### src/rtl/climate_zone_ctrl.sv
// Multi-zone cold-storage actuator controller: per-zone fan/humidifier
// with hysteresis, minimum dwell, auto/manual mode and sensor-timeout fail-safe.
module climate_zone_ctrl #(
    parameter int NUM_ZONES     = 2,
    parameter int DATA_W        = 8,
    parameter int TICK_DIV      = 100_000_000,
    parameter int MIN_DWELL     = 30,
    parameter int TIMEOUT_TICKS = 5
) (
    input  logic                          clk,
    input  logic                          rst_n,
    input  logic                          sample_valid,
    input  logic [NUM_ZONES*DATA_W-1:0]   temperature,
    input  logic [NUM_ZONES*DATA_W-1:0]   humidity,
    input  logic [DATA_W-1:0]             temp_set,
    input  logic [DATA_W-1:0]             temp_hyst,
    input  logic [DATA_W-1:0]             hum_set,
    input  logic [DATA_W-1:0]             hum_hyst,
    input  logic                          mode_auto,
    input  logic [NUM_ZONES-1:0]          man_fan,
    input  logic [NUM_ZONES-1:0]          man_hum,
    output logic [NUM_ZONES-1:0]          fan_on,
    output logic [NUM_ZONES-1:0]          hum_on,
    output logic                          sensor_fault,
    output logic                          tick
);

    localparam int PW = $clog2(TICK_DIV);
    localparam int DW = $clog2(MIN_DWELL + 1);
    localparam int TW = $clog2(TIMEOUT_TICKS + 1);
    localparam int XW = DATA_W + 1;
    localparam int NA = 2 * NUM_ZONES;

    localparam logic [PW-1:0] PRE_MAX = PW'(TICK_DIV - 1);
    localparam logic [DW-1:0] DW_MAX  = DW'(MIN_DWELL);
    localparam logic [TW-1:0] TO_MAX  = TW'(TIMEOUT_TICKS);

    // Bit 1 of the encoding is the actuator drive itself.
    typedef enum logic [1:0] {
        OFF_HOLD  = 2'b00,
        OFF_READY = 2'b01,
        ON_HOLD   = 2'b10,
        ON_READY  = 2'b11
    } act_t;

    logic [PW-1:0]               pre;
    logic [TW-1:0]               to_cnt;
    logic [NUM_ZONES*DATA_W-1:0] t_q;
    logic [NUM_ZONES*DATA_W-1:0] h_q;

    always_ff @(posedge clk) begin
        if (!rst_n) begin
            pre  <= '0;
            tick <= 1'b0;
        end else begin
            tick <= (pre == PRE_MAX);
            pre  <= (pre == PRE_MAX) ? '0 : pre + 1'b1;
        end
    end

    always_ff @(posedge clk) begin
        if (!rst_n) begin
            t_q <= '0;
            h_q <= '0;
        end else if (sample_valid) begin
            t_q <= temperature;
            h_q <= humidity;
        end
    end

    always_ff @(posedge clk) begin
        if (!rst_n) begin
            to_cnt       <= '0;
            sensor_fault <= 1'b0;
        end else if (sample_valid) begin
            to_cnt       <= '0;
            sensor_fault <= 1'b0;
        end else if (tick && to_cnt != TO_MAX) begin
            to_cnt <= to_cnt + 1'b1;
            if (to_cnt == TO_MAX - 1'b1)
                sensor_fault <= 1'b1;
        end
    end

    logic [NUM_ZONES-1:0] fan_req_on, fan_req_off;
    logic [NUM_ZONES-1:0] hum_req_on, hum_req_off;

    // Comparisons are widened by one bit so setpoint+band never wraps.
    always_comb begin
        fan_req_on  = '0;
        fan_req_off = '0;
        hum_req_on  = '0;
        hum_req_off = '0;
        for (int z = 0; z < NUM_ZONES; z++) begin
            if (sensor_fault) begin
                fan_req_on[z]  = 1'b1;
                hum_req_off[z] = 1'b1;
            end else begin
                fan_req_on[z]  = XW'(t_q[z*DATA_W +: DATA_W]) >
                                 (XW'(temp_set) + XW'(temp_hyst));
                fan_req_off[z] = t_q[z*DATA_W +: DATA_W] <= temp_set;
                hum_req_on[z]  = (XW'(h_q[z*DATA_W +: DATA_W]) + XW'(hum_hyst)) <
                                 XW'(hum_set);
                hum_req_off[z] = h_q[z*DATA_W +: DATA_W] >= hum_set;
            end
        end
    end

    logic [NA-1:0] req_on, req_off, man;
    assign req_on  = {hum_req_on, fan_req_on};
    assign req_off = {hum_req_off, fan_req_off};
    assign man     = {man_hum, man_fan};

    act_t          st    [NA];
    act_t          st_nx [NA];
    logic [DW-1:0] cnt   [NA];
    logic [DW-1:0] cnt_nx[NA];

    always_comb begin
        for (int a = 0; a < NA; a++) begin
            st_nx[a]  = st[a];
            cnt_nx[a] = cnt[a];
            unique case (st[a])
                OFF_HOLD: if (tick) begin
                    if (cnt[a] == DW_MAX - 1'b1) begin
                        st_nx[a]  = OFF_READY;
                        cnt_nx[a] = DW_MAX;
                    end else begin
                        cnt_nx[a] = cnt[a] + 1'b1;
                    end
                end
                ON_HOLD: if (tick) begin
                    if (cnt[a] == DW_MAX - 1'b1) begin
                        st_nx[a]  = ON_READY;
                        cnt_nx[a] = DW_MAX;
                    end else begin
                        cnt_nx[a] = cnt[a] + 1'b1;
                    end
                end
                OFF_READY: if (mode_auto && req_on[a]) begin
                    st_nx[a]  = ON_HOLD;
                    cnt_nx[a] = '0;
                end
                ON_READY: if (mode_auto && req_off[a]) begin
                    st_nx[a]  = OFF_HOLD;
                    cnt_nx[a] = '0;
                end
            endcase
            // Manual commands bypass dwell but still restart it.
            if (!mode_auto && (man[a] != st[a][1])) begin
                st_nx[a]  = man[a] ? ON_HOLD : OFF_HOLD;
                cnt_nx[a] = '0;
            end
        end
    end

    always_ff @(posedge clk) begin
        for (int a = 0; a < NA; a++) begin
            if (!rst_n) begin
                st[a]  <= OFF_HOLD;
                cnt[a] <= '0;
            end else begin
                st[a]  <= st_nx[a];
                cnt[a] <= cnt_nx[a];
            end
        end
    end

    always_comb begin
        fan_on = '0;
        hum_on = '0;
        for (int z = 0; z < NUM_ZONES; z++) begin
            fan_on[z] = st[z][1];
            hum_on[z] = st[NUM_ZONES+z][1];
        end
    end

endmodule

### config.mk
export PLATFORM = asap7
export DESIGN_NAME = climate_zone_ctrl
export DESIGN_NICKNAME = d
export VERILOG_FILES = /design/src/rtl/climate_zone_ctrl.sv
export SDC_FILE = /design/constraint.sdc
export NUM_CORES = 1
export LEC_CHECK = 0
export BUFFER_PORTS_ARGS = -buffer_cell BUFx4_ASAP7_75t_R
export CAP_MARGIN = 5
export CORE_ASPECT_RATIO = 1.5
export CORE_MARGIN = 1.5
export CORE_UTILIZATION = 45
export CORNER = BC
export DETAILED_ROUTE_END_ITERATION = 6
export GPL_ROUTABILITY_DRIVEN = 0
export GPL_TIMING_DRIVEN = 1
export PLACE_DENSITY = 0.67
export SYNTH_ARGS = -nofsm -noshare
export SYNTH_HDL_FRONTEND = slang
export SYNTH_SLANG_ARGS = --single-unit
### constraint.sdc
# times in ps, capacitances in fF
create_clock -name clk -period 555 [get_ports clk]
set_clock_uncertainty 10 [all_clocks]
set_input_delay 55.5 -clock clk [delete_from_list [all_inputs] [get_ports clk]]
set_output_delay 55.5 -clock clk [all_outputs]
set_load 2 [all_outputs]
==> results.md, run 1 <==
* DP Area at 98.58 um^2
* Net total in the final layout at 826
* Main area contributors after synthesis: DFFHQNx1_ASAP7_75t_R 30%, OA211x2_ASAP7_75t_R 6.6%, NAND2x1_ASAP7_75t_R 6.3%
* Violation count after the first detailed-routing iteration at 142
* Die Y-Extent at 20.28 um
* Final-layout worst hold slack at 18.30 ps
* Power Internal at 0.4383 mW
* Number of H-tree levels at 3
* Total CTS buffers at 9
* P_sw at 0.1795 mW
* Slack of the critical path at 125.8 ps
* Proportion of register bits with asynchronous set or reset after synthesis at 0%
* Setup violators final at 0
* # IOs at 78
* Starting utilization of the core area at 45.77%
* Clk pin slew, worst setup/hold paths at 24 ps
* Pwr per Cell Area at 6110 nW/um^2
* Length of the first detailed-routing pass in iterations at 4
* Post-placement setup slack at 106.9 ps
* Final Cell Area at 101.1 um^2
* Number of placed instances with taps included at 860
* Commonest non-fill, non-tap cells in the layout: 92 x DFFHQNx1_ASAP7_75t_R, 86 x BUFx4_ASAP7_75t_R, 65 x NAND2x1_ASAP7_75t_R
* Post-route clock period utilization at 77.33%
* FF+latch count, synth at 92
* Result of the run: complete, no violations
* Arrival time reported for the critical path endpoint at 462 ps
* Peak fanout along the critical path at 7
* Highest attainable clock frequency at 2.330 GHz
* Most common cell after layout, fill and taps aside: DFFHQNx1_ASAP7_75t_R
* Placement Rows at 63
* Library cell occupying the most area in the post-synthesis netlist: DFFHQNx1_ASAP7_75t_R
* Crit start category: flip-flop
* Full die area at 294.4 um^2
* Post_cts resized at 0
* Area occupied by registers at 26.83 um^2
* DRC violations left at 0
* Minimum clock period at 429.2 ps
* Maximum VDD drop at 0.002313 V
* Area share of the largest cell type after synthesis at 29.96%
* Number of post-CTS setup repair buffers at 0
* Main synth FF type: DFFHQNx1_ASAP7_75t_R
* Mean post-synth cell area at 0.1296 um^2
* Buffer levels on the longest clock path at 2
* Post-layout total power at 0.6179 mW
* Number of distinct standard cells referenced by the synthesized netlist at 39
* Global-route wire length before repair at 2.705 mm
* Post-Route Utilization at 51.69%
* Part of the power in registers at 43.5%
* Max-capacitance violation count at 0
* Fin Setup TNS at 0 ps
* Antenna cell count at 0
* Final-layout fill cell count at 1021
* Pin count of the biggest net entering global routing at 66
* Worst rel slew slack at 34.57%
* Area growth syn-to-layout at 12.93%
* Share of total power in the clock network at 29.5%
* Number of hold buffers added after CTS at 0
* CTS tree: done
* IO buf count at 77
* Synthesis warning total at 1
* Die extent in x at 14.52 um
* Fraction of power spent switching nets at 29.05%
* Sequential-to-total area share from yosys stat at 29.96%
* Worst endpoint required time at 588 ps
* Synth Cell Area at 89.55 um^2
* Fraction of power consumed by combinational cells at 27.0%
* Total number of vias at 6109
* Final global-route overflow total at 0
* Wirelength, routed at 1.628 mm
* Clock root buffer: BUFx4_ASAP7_75t_R
* Final count of pins violating max slew at 0
* Post-DR vias/cell at 6.974
* Unrepaired setup endpoints after global routing: no
* Routed wirelength normalized by instance count at 1.858 um
* Class of the tightest hold or removal check: input port to flip-flop
* Global routing usage summed across all routing layers at 6.807%
* Crit Path Category: flip-flop to flip-flop
* Setup slack of the most critical reg-to-reg path at 126 ps
* Antenna viol nets, final at 0
* Final HPWL DP at 1.327 mm
* Ratio of cells with drive above 1 in the final layout at 44.27%
* Transition time at the pin with the least slew margin at 209.4 ps
* Number of global-route vias before repair at 6086
* Clk Latency, worst-skew pair at 50 ps
* Element type at the critical path end: flip-flop
* Area of the multi-input gates at 57.58 um^2
* Core footprint at 195.6 um^2
* Nets in the synthesized netlist at 772
* Final cell count without fillers at 876
* Number of clock sinks at 92
* Synth Instances at 691
* Count of final hold-check violations at 0
* Leak pwr at 64.53 nW
-- routing by layer --
metal,vias up,routed length (um),global-route usage (%)
M7,-,0,0
M6,0,0,0
M5,0,70,2.303
M4,56,119,2.685
M3,222,886,15.57
M2,3284,552,12.24
M1,2547,-,-
-- flip-flops by register name, indices dropped and copies added, names as in the netlist --
| register | flops |
|---|---|
| cnt | 20 |
| to_cnt | 3 |
| sensor_fault | 1 |
| t_q | 16 |
| h_q | 16 |
| st | 8 |
| tick | 1 |
| pre | 27 |
-- power by group through the flow --
stage / sequential [mW] / combinational (mW) / clock, mW
finish: 0.269 / 0.167 / 0.182
global route: 0.270 / 0.174 / 0.191
CTS: 0.269 / 0.168 / 0.184
detailed placement: 0.279 / 0.167 / 0
global placement: 0.279 / 0.166 / 0
floorplan: 0.276 / 0.138 / 0
-- logic make-up after synthesis --
group                      count (synthesis)  synth area share (%)
adders and majority gates                 29                 4.982
buffers and inverters                     94                 5.747
xor gates and xnor gates                  47                 8.434
AOI/OAI and AO/OA                        192                 27.21
DFF                                       92                 29.96
and+or+nand+nor                          237                 23.67
-- critical path, stage by stage (launching register included) --
cell and delay (ps):
DFFHQNx1_ASAP7_75t_R 50, INVx1_ASAP7_75t_R 11, NAND2x1_ASAP7_75t_R 13, FAx1_ASAP7_75t_R 14, INVx1_ASAP7_75t_R 13, FAx1_ASAP7_75t_R 15
INVx1_ASAP7_75t_R 17, FAx1_ASAP7_75t_R 23, MAJx2_ASAP7_75t_R 26, MAJx2_ASAP7_75t_R 21, FAx1_ASAP7_75t_R 28, XOR2x2_ASAP7_75t_R 34
XNOR2x2_ASAP7_75t_R 20, AO22x1_ASAP7_75t_R 17, AOI21x1_ASAP7_75t_R 7, OA211x2_ASAP7_75t_R 29, OR4x1_ASAP7_75t_R 32, XOR2x2_ASAP7_75t_R 26
AND2x2_ASAP7_75t_R 14
-- cell usage after synthesis (all sizes together) (20+ instances only) --
cell,number
AND2,37
AND3,50
AO21,22
BUF,34
DFFHQN,92
INV,60
MAJ,20
NAND2,65
OA21,24
OA211,51
OR2,26
OR3,24
XNOR2,25
XOR2,22
-- worst paths after layout --
| check | start | end | cells past startpoint |
|---|---|---|---|
| min | humidity[9] | h_q[9] | 2 |
| min reg2reg | pre[22] | pre[22] | 2 |
| max reg2reg | h_q[8] | cnt[3][4] | 18 |
| max | h_q[8] | cnt[3][4] | 18 |
-- layout make-up --
class	count	area share [%]
multi-input combinational	505	56.93
sequential	92	26.53
timing repair buffer	77	7.771
tap	126	3.633
inverter	60	2.610
clock buffer	11	1.572
clock inverter	5	0.9516
Note: power is estimated with default switching activity, not from simulation.
==> run 2: changes to the inputs <==
- clock period: 555 -> 440 ps (I/O delays scaled with it)
==> results.md, run 2 (synthesis gave the netlist of run 1 again) <==
* Number of post-CTS setup repair buffers at 0 (unchanged)
* Pwr per Cell Area at 7936 nW/um^2 (was 6110 nW/um^2)
* DRC violations left at 0 (unchanged)
* Final-layout fill cell count at 1003 (was 1021)
* GRT M3 Usage at 15.92% (was 15.57%)
* Number of clock sinks at 92 (unchanged)
* Result of the run: complete, no violations (unchanged)
* Antenna viol nets, final at 0 (unchanged)
* Pin count of the biggest net entering global routing at 66 (unchanged)
* Length of the first detailed-routing pass in iterations at 4 (unchanged)
* Violation count after the first detailed-routing iteration at 111 (was 142)
* Global-route wire length before repair at 2.781 mm (was 2.705 mm)
* Buffer levels on the longest clock path at 2 (unchanged)
* # IOs at 78 (unchanged)
* Clk pin slew, worst setup/hold paths at 23 ps (was 24 ps)
* Top register by number of flip-flops: pre (unchanged)
* Routed wirelength normalized by instance count at 1.890 um (was 1.858 um)
* Clock root buffer: BUFx4_ASAP7_75t_R (unchanged)
* Placement Rows at 63 (unchanged)
* Worst reg2reg path startpoint: h_q[0] (was h_q[8])
* Crit start category: flip-flop (unchanged)
* Transition time at the pin with the least slew margin at 190.4 ps (was 209.4 ps)
* Slowest cell on crit path: DFFHQNx1_ASAP7_75t_R (unchanged)
* Global route hottest layer: M3 (unchanged)
* Final global-route overflow total at 0 (unchanged)
* Maximum VDD drop at 0.002827 V (was 0.002313 V)
* Most frequent CP cell: FAx1_ASAP7_75t_R (unchanged)
* Global routing usage summed across all routing layers at 6.953% (was 6.807%)
* Unrepaired setup endpoints after global routing: no (unchanged)
* Buffer and inverter count on the worst path at 3 (unchanged)
* Routed M3 length at 914 um (was 886 um)
* Die Y-Extent at 20.28 um (unchanged)
* Total CTS buffers at 9 (unchanged)
* Area of the multi-input gates at 57.58 um^2 (unchanged)
* Area occupied by registers at 26.83 um^2 (unchanged)
* Final HPWL DP at 1.332 mm (was 1.327 mm)
* Post-route clock period utilization at 96.18% (was 77.33%)
* Crit Path Category: flip-flop to flip-flop (unchanged)
* Grt M4 use at 3.047% (was 2.685%)
* Cell depth of the worst flop-to-flop path at 18 (unchanged)
* Number of hold buffers added after CTS at 0 (unchanged)
* Post_cts resized at 0 (unchanged)
* Setup slack of the most critical reg-to-reg path at 17 ps (was 126 ps)
* Peak fanout along the critical path at 4 (was 7)
* Post-placement setup slack at 6.372 ps (was 106.9 ps)
* CP delay by family, top: adder cells (unchanged)
* Biggest regs: pre x27, cnt x20 (unchanged)
* Critical path launch point: h_q[0] (was h_q[8])
* Capturing instance or port of the critical path: cnt[2][3] (was cnt[3][4])
* Core footprint at 195.6 um^2 (unchanged)
* IO buf count at 77 (unchanged)
* Flip-flop count of the largest register after layout at 27 (unchanged)
* CTS tree: done (unchanged)
* Reg-to-reg endpoint: cnt[2][3] (was cnt[3][4])
* Slack of the critical path at 16.80 ps (was 125.8 ps)
* Series of cell instances along the critical path: INVx1 -> AND2x2 -> FAx1 -> FAx1 -> INVx1 -> FAx1 -> INVx1 -> MAJx2 -> MAJx2 -> FAx1 -> XNOR2x2 -> XNOR2x2 -> AO22x1 -> AO21x1 -> AO211x2 -> AND4x1 -> XNOR2x2 -> AND2x2 (was INVx1 -> NAND2x1 -> FAx1 -> INVx1 -> FAx1 -> INVx1 -> FAx1 -> MAJx2 -> MAJx2 -> FAx1 -> XOR2x2 -> XNOR2x2 -> AO22x1 -> AOI21x1 -> OA211x2 -> OR4x1 -> XOR2x2 -> AND2x2)
* Minimum clock period at 423.2 ps (was 429.2 ps)
* Antenna cell count at 0 (unchanged)
* Full die area at 294.4 um^2 (unchanged)
* Highest attainable clock frequency at 2.363 GHz (was 2.330 GHz)
* Max-capacitance violation count at 0 (unchanged)
* Number of H-tree levels at 3 (unchanged)
* M2 demand-to-capacity share in global routing at 12.52% (was 12.24%)
* Logic depth of the worst setup path including buffers at 18 (unchanged)
* Wirelength, routed at 1.659 mm (was 1.628 mm)
* Net total in the final layout at 828 (was 826)
* Post-Route Utilization at 51.70% (was 51.69%)
* Worst rel slew slack at 40.51% (was 34.57%)
* Post-DR vias/cell at 7.066 (was 6.974)
* Element type at the critical path end: flip-flop (unchanged)
* Leak pwr at 65.00 nW (was 64.53 nW)
* Final count of pins violating max slew at 0 (unchanged)
* Starting utilization of the core area at 45.77% (unchanged)
* Ratio of cells with drive above 1 in the final layout at 44.41% (was 44.27%)
* Arrival time reported for the critical path endpoint at 455 ps (was 462 ps)
* Die extent in x at 14.52 um (unchanged)
* Number of global-route vias before repair at 6190 (was 6086)
* Worst endpoint required time at 472 ps (was 588 ps)
* Most common cell after layout, fill and taps aside: DFFHQNx1_ASAP7_75t_R (unchanged)
* Total M4 wirelength after detailed routing at 131 um (was 119 um)
* Clk Latency, worst-skew pair at 51 ps (was 50 ps)
* Count of final hold-check violations at 0 (unchanged)
* Area growth syn-to-layout at 12.94% (was 12.93%)
* Wl on M2 at 549 um (was 552 um)
* Fin Setup TNS at 0 ps (unchanged)
* Commonest non-fill, non-tap cells in the layout: 92 x DFFHQNx1_ASAP7_75t_R, 86 x BUFx4_ASAP7_75t_R, 65 x NAND2x1_ASAP7_75t_R (unchanged)
* Delay contributed by the slowest stage of the critical path at 48 ps (was 50 ps)
* Class of the tightest hold or removal check: input port to flip-flop (unchanged)
* Total number of vias at 6204 (was 6109)
* Setup violators final at 0 (unchanged)
[run 2: cell count changes in the layout (fill, tap and decap cells not counted)]
cell and change:
BUFx24_ASAP7_75t_R +1, BUFx3_ASAP7_75t_R +2, INVx6_ASAP7_75t_R +1, CKINVDCx5p33_ASAP7_75t_R -2, BUFx2_ASAP7_75t_R +2, INVx8_ASAP7_75t_R -1, INVx3_ASAP7_75t_R -1
[run 2: final cells by class]
class                           count  area share [%]
Tap cell                          126           3.633
Clock inverter                      2          0.2162
Sequential cell                    92           26.52
Clock buffer                       14           2.148
Inverter                           60           2.609
Timing Repair Buffer               79           7.943
Multi-Input combinational cell    505           56.93
[run 2: layer usage]
layer	vias to the layer above	part of all wire [%]
M7	-	0
M6	0	0
M5	0	3.8
M4	59	7.9
M3	228	55
M2	3366	33
M1	2551	-
[run 2: worst min-delay path by stage]
stage / endpoint / cells past startpoint / slack, ps / start
after floorplan: pre[4] / 2 / 34 / pre[4]
after global placement: pre[4] / 2 / 35 / pre[4]
after detailed placement: pre[22] / 2 / 36 / pre[22]
after CTS: h_q[9] / 2 / 6 / humidity[9]
after global routing: t_q[11] / 2 / 4 / temperature[11]
final: t_q[11] / 2 / 6 / temperature[11]
[run 2: report_power, final]
part / leakage (nW) / switching [mW] / total, mW / internal, mW
Combinational: 47.9 / 0.0866 / 0.212 / 0.126
Clock: 2.09 / 0.117 / 0.252 / 0.134
Sequential: 15.0 / 0.0159 / 0.339 / 0.323
[run 2: stage by stage]
stage / power, mW / cell area, um^2 / hold slack, ps / instances
2_1_floorplan: 0.5220 / 89.55 / 33.71 / 691
3_3_place_gp: 0.5608 / 98.75 / 34.88 / 862
3_5_place_dp: 0.5634 / 98.75 / 35.50 / 862
4_1_cts: 0.8059 / 101.1 / 5.540 / 878
5_1_grt: 0.8228 / 101.1 / 3.830 / 878
6_report: 0.8026 / 101.1 / 6.410 / 878
[run 2: worst register-to-register path, delay by kind of cell, from the launching register on]
| family | cells | stage delay (ps) |
|---|---|---|
| adder cells (fa/ha/maj) | 6 | 127 |
| XOR/XNOR | 3 | 74 |
| AND/OR/NAND/NOR | 3 | 61 |
| AO/OA/AOI/OAI | 3 | 55 |
| flip-flops | 1 | 48 |
| buffers and inverters | 3 | 39 |
==> run 3: changes to the inputs <==
==> constraint.sdc (replaced) <==
# times in ps, capacitances in fF
create_clock -name clk -period 440 [get_ports clk]
set_clock_uncertainty 10 [all_clocks]
set_input_delay 22 -clock clk [delete_from_list [all_inputs] [get_ports clk]]
set_output_delay 22 -clock clk [all_outputs]
set_load 2 [all_outputs]
==> results.md, run 3 (synthesis gave the netlist of run 1 again) <==
* Result of the run: complete, no violations (unchanged)
* Core footprint at 195.6 um^2 (unchanged)
* Clock root buffer: BUFx4_ASAP7_75t_R (unchanged)
* Net total in the final layout at 893 (was 828)
* Most common cell after layout, fill and taps aside: DFFHQNx1_ASAP7_75t_R (unchanged)
* Fin Setup TNS at 0 ps (unchanged)
* Total number of vias at 6392 (was 6204)
* Flip-flop count of the largest register after layout at 27 (unchanged)
* Final global-route overflow total at 0 (unchanged)
* CTS tree: done (unchanged)
* Crit start category: flip-flop (unchanged)
* Antenna viol nets, final at 0 (unchanged)
* Setup violators final at 0 (unchanged)
* Commonest non-fill, non-tap cells in the layout: 92 x DFFHQNx1_ASAP7_75t_R, 86 x BUFx4_ASAP7_75t_R, 67 x BUFx2_ASAP7_75t_R (was 92 x DFFHQNx1_ASAP7_75t_R, 86 x BUFx4_ASAP7_75t_R, 65 x NAND2x1_ASAP7_75t_R)
* Most frequent CP cell: FAx1_ASAP7_75t_R (unchanged)
* Global routing usage summed across all routing layers at 7.080% (was 6.953%)
* Leak pwr at 67.49 nW (was 65.00 nW)
* Unrepaired setup endpoints after global routing: no (unchanged)
* Buffer levels on the longest clock path at 2 (unchanged)
* Wirelength, routed at 1.703 mm (was 1.659 mm)
* Starting utilization of the core area at 45.77% (unchanged)
* Biggest regs: pre x27, cnt x20 (unchanged)
* Final HPWL DP at 1.340 mm (was 1.332 mm)
* Count of final hold-check violations at 0 (unchanged)
* Post-route clock period utilization at 95.49% (was 96.18%)
* Element type at the critical path end: flip-flop (unchanged)
* Die Y-Extent at 20.28 um (unchanged)
* Post-DR vias/cell at 6.786 (was 7.066)
* Post_cts resized at 0 (unchanged)
* Post-layout total power at 0.7921 mW (was 0.8026 mW)
* Clk Latency, worst-skew pair at 49 ps (was 51 ps)
* Die extent in x at 14.52 um (unchanged)
* Clk pin slew, worst setup/hold paths at 22 ps (was 23 ps)
* Global-route wire length before repair at 2.820 mm (was 2.781 mm)
* Setup slack of the most critical reg-to-reg path at 20 ps (was 17 ps)
* Final-layout fill cell count at 988 (was 1003)
* Violation count after the first detailed-routing iteration at 157 (was 111)
* Crit Path Category: flip-flop to flip-flop (unchanged)
* Arrival time reported for the critical path endpoint at 452 ps (was 455 ps)
* Pin count of the biggest net entering global routing at 66 (unchanged)
* Antenna cell count at 0 (unchanged)
* Highest attainable clock frequency at 2.380 GHz (was 2.363 GHz)
* Maximum VDD drop at 0.002251 V (was 0.002827 V)
* Slowest cell on crit path: DFFHQNx1_ASAP7_75t_R (unchanged)
* Class of the tightest hold or removal check: input port to flip-flop (unchanged)
* Number of H-tree levels at 3 (unchanged)
* Area growth syn-to-layout at 17.91% (was 12.94%)
* Length of the first detailed-routing pass in iterations at 4 (unchanged)
* Full die area at 294.4 um^2 (unchanged)
* Pwr per Cell Area at 7502 nW/um^2 (was 7936 nW/um^2)
* Peak fanout along the critical path at 7 (was 4)
* Transition time at the pin with the least slew margin at 209.0 ps (was 190.4 ps)
* Final count of pins violating max slew at 0 (unchanged)
* Number of global-route vias before repair at 6363 (was 6190)
* Series of cell instances along the critical path: INVx1 -> NAND2x1 -> FAx1 -> INVx1 -> FAx1 -> INVx1 -> FAx1 -> MAJx2 -> MAJx2 -> FAx1 -> XOR2x2 -> XNOR2x2 -> AO22x1 -> AOI21x1 -> OA211x2 -> OR4x1 -> XOR2x2 -> AND2x2 (was INVx1 -> AND2x2 -> FAx1 -> FAx1 -> INVx1 -> FAx1 -> INVx1 -> MAJx2 -> MAJx2 -> FAx1 -> XNOR2x2 -> XNOR2x2 -> AO22x1 -> AO21x1 -> AO211x2 -> AND4x1 -> XNOR2x2 -> AND2x2)
* Delay contributed by the slowest stage of the critical path at 42 ps (was 48 ps)
* Worst rel slew slack at 34.68% (was 40.51%)
* Ratio of cells with drive above 1 in the final layout at 48.77% (was 44.41%)
* IO buf count at 77 (unchanged)
* # IOs at 78 (unchanged)
* Total CTS buffers at 9 (unchanged)
* Top register by number of flip-flops: pre (unchanged)
* Placement Rows at 63 (unchanged)
* Number of clock sinks at 92 (unchanged)
* Max-capacitance violation count at 0 (unchanged)
* DRC violations left at 0 (unchanged)
* Worst endpoint required time at 471 ps (was 472 ps)
* Routed wirelength normalized by instance count at 1.808 um (was 1.890 um)
* Minimum clock period at 420.2 ps (was 423.2 ps)
-- run 3: cell types whose count changed in the layout (fill, tap and decap cells not counted) --
cell	change
BUFx2_ASAP7_75t_R	+65
BUFx12_ASAP7_75t_R	+1
BUFx24_ASAP7_75t_R	-1
BUFx3_ASAP7_75t_R	-1
BUFx4f_ASAP7_75t_R	+1
INVx6_ASAP7_75t_R	-1
-- run 3: path summary, 6_finish.rpt --
check                           depth (start not counted)   start   endpoint
worst max-delay path                                   18  h_q[8]  cnt[3][4]
worst min-delay path                                    2   rst_n     pre[8]
worst max register to register                         18  h_q[8]  cnt[3][4]
worst min register to register                          2  pre[4]     pre[4]
-- run 3: layout make-up --
type / instances / area [um^2] / area share [%]
clock buffers: 14 / 2.012 / 1.906
multi-input cells: 505 / 57.58 / 54.53
well taps: 126 / 3.674 / 3.480
inverters: 60 / 2.639 / 2.499
repair buffers: 144 / 12.76 / 12.08
clock inverters: 1 / 0.1021 / 0.09666
flip-flops and latches: 92 / 26.83 / 25.41
-- run 3: repair_timing --
action	4_1_cts	5_1_grt
endpoints found under the hold margin	34	0
hold buffers	66	0
setup buffers	0	0
-- run 3: per-layer routing --
| layer | routed length [um] | track usage, % |
|---|---|---|
| M7 | 0 | 0 |
| M6 | 0 | 0 |
| M5 | 61 | 2.317 |
| M4 | 109 | 2.443 |
| M3 | 951 | 16.42 |
| M2 | 581 | 12.85 |
-- run 3: worst max-delay path, delay by kind of cell, from the launching register on --
family / cells / cell delay [ps]
adder cells (fa/ha/maj): 6 / 126
XOR/XNOR: 3 / 80
AND/OR/NAND/NOR: 3 / 58
AO/OA/AOI/OAI: 3 / 55
flip-flops: 1 / 42
buffers and inverters: 3 / 39
-- run 3: report_power, final --
group,switching (mW),leakage (nW),internal [mW]
Combinational,0.0891,50.7,0.135
Clock,0.109,1.81,0.120
Sequential,0.0159,15.0,0.323
Total,0.214,67.5,0.578
-- run 3: metrics by stage --
step	instances	setup slack, ps	util, %	hold slack (ps)	area, um^2
3_5_place_dp	861	18.30	50.43	35.33	98.66
4_1_cts	942	19.89	53.97	1.061	105.6
2_1_floorplan	691	26.94	-	16.19	89.55
5_1_grt	942	5.742	53.97	0.1490	105.6
6_report	942	19.84	53.97	2.426	105.6
3_3_place_gp	861	25.81	50.43	35.13	98.66
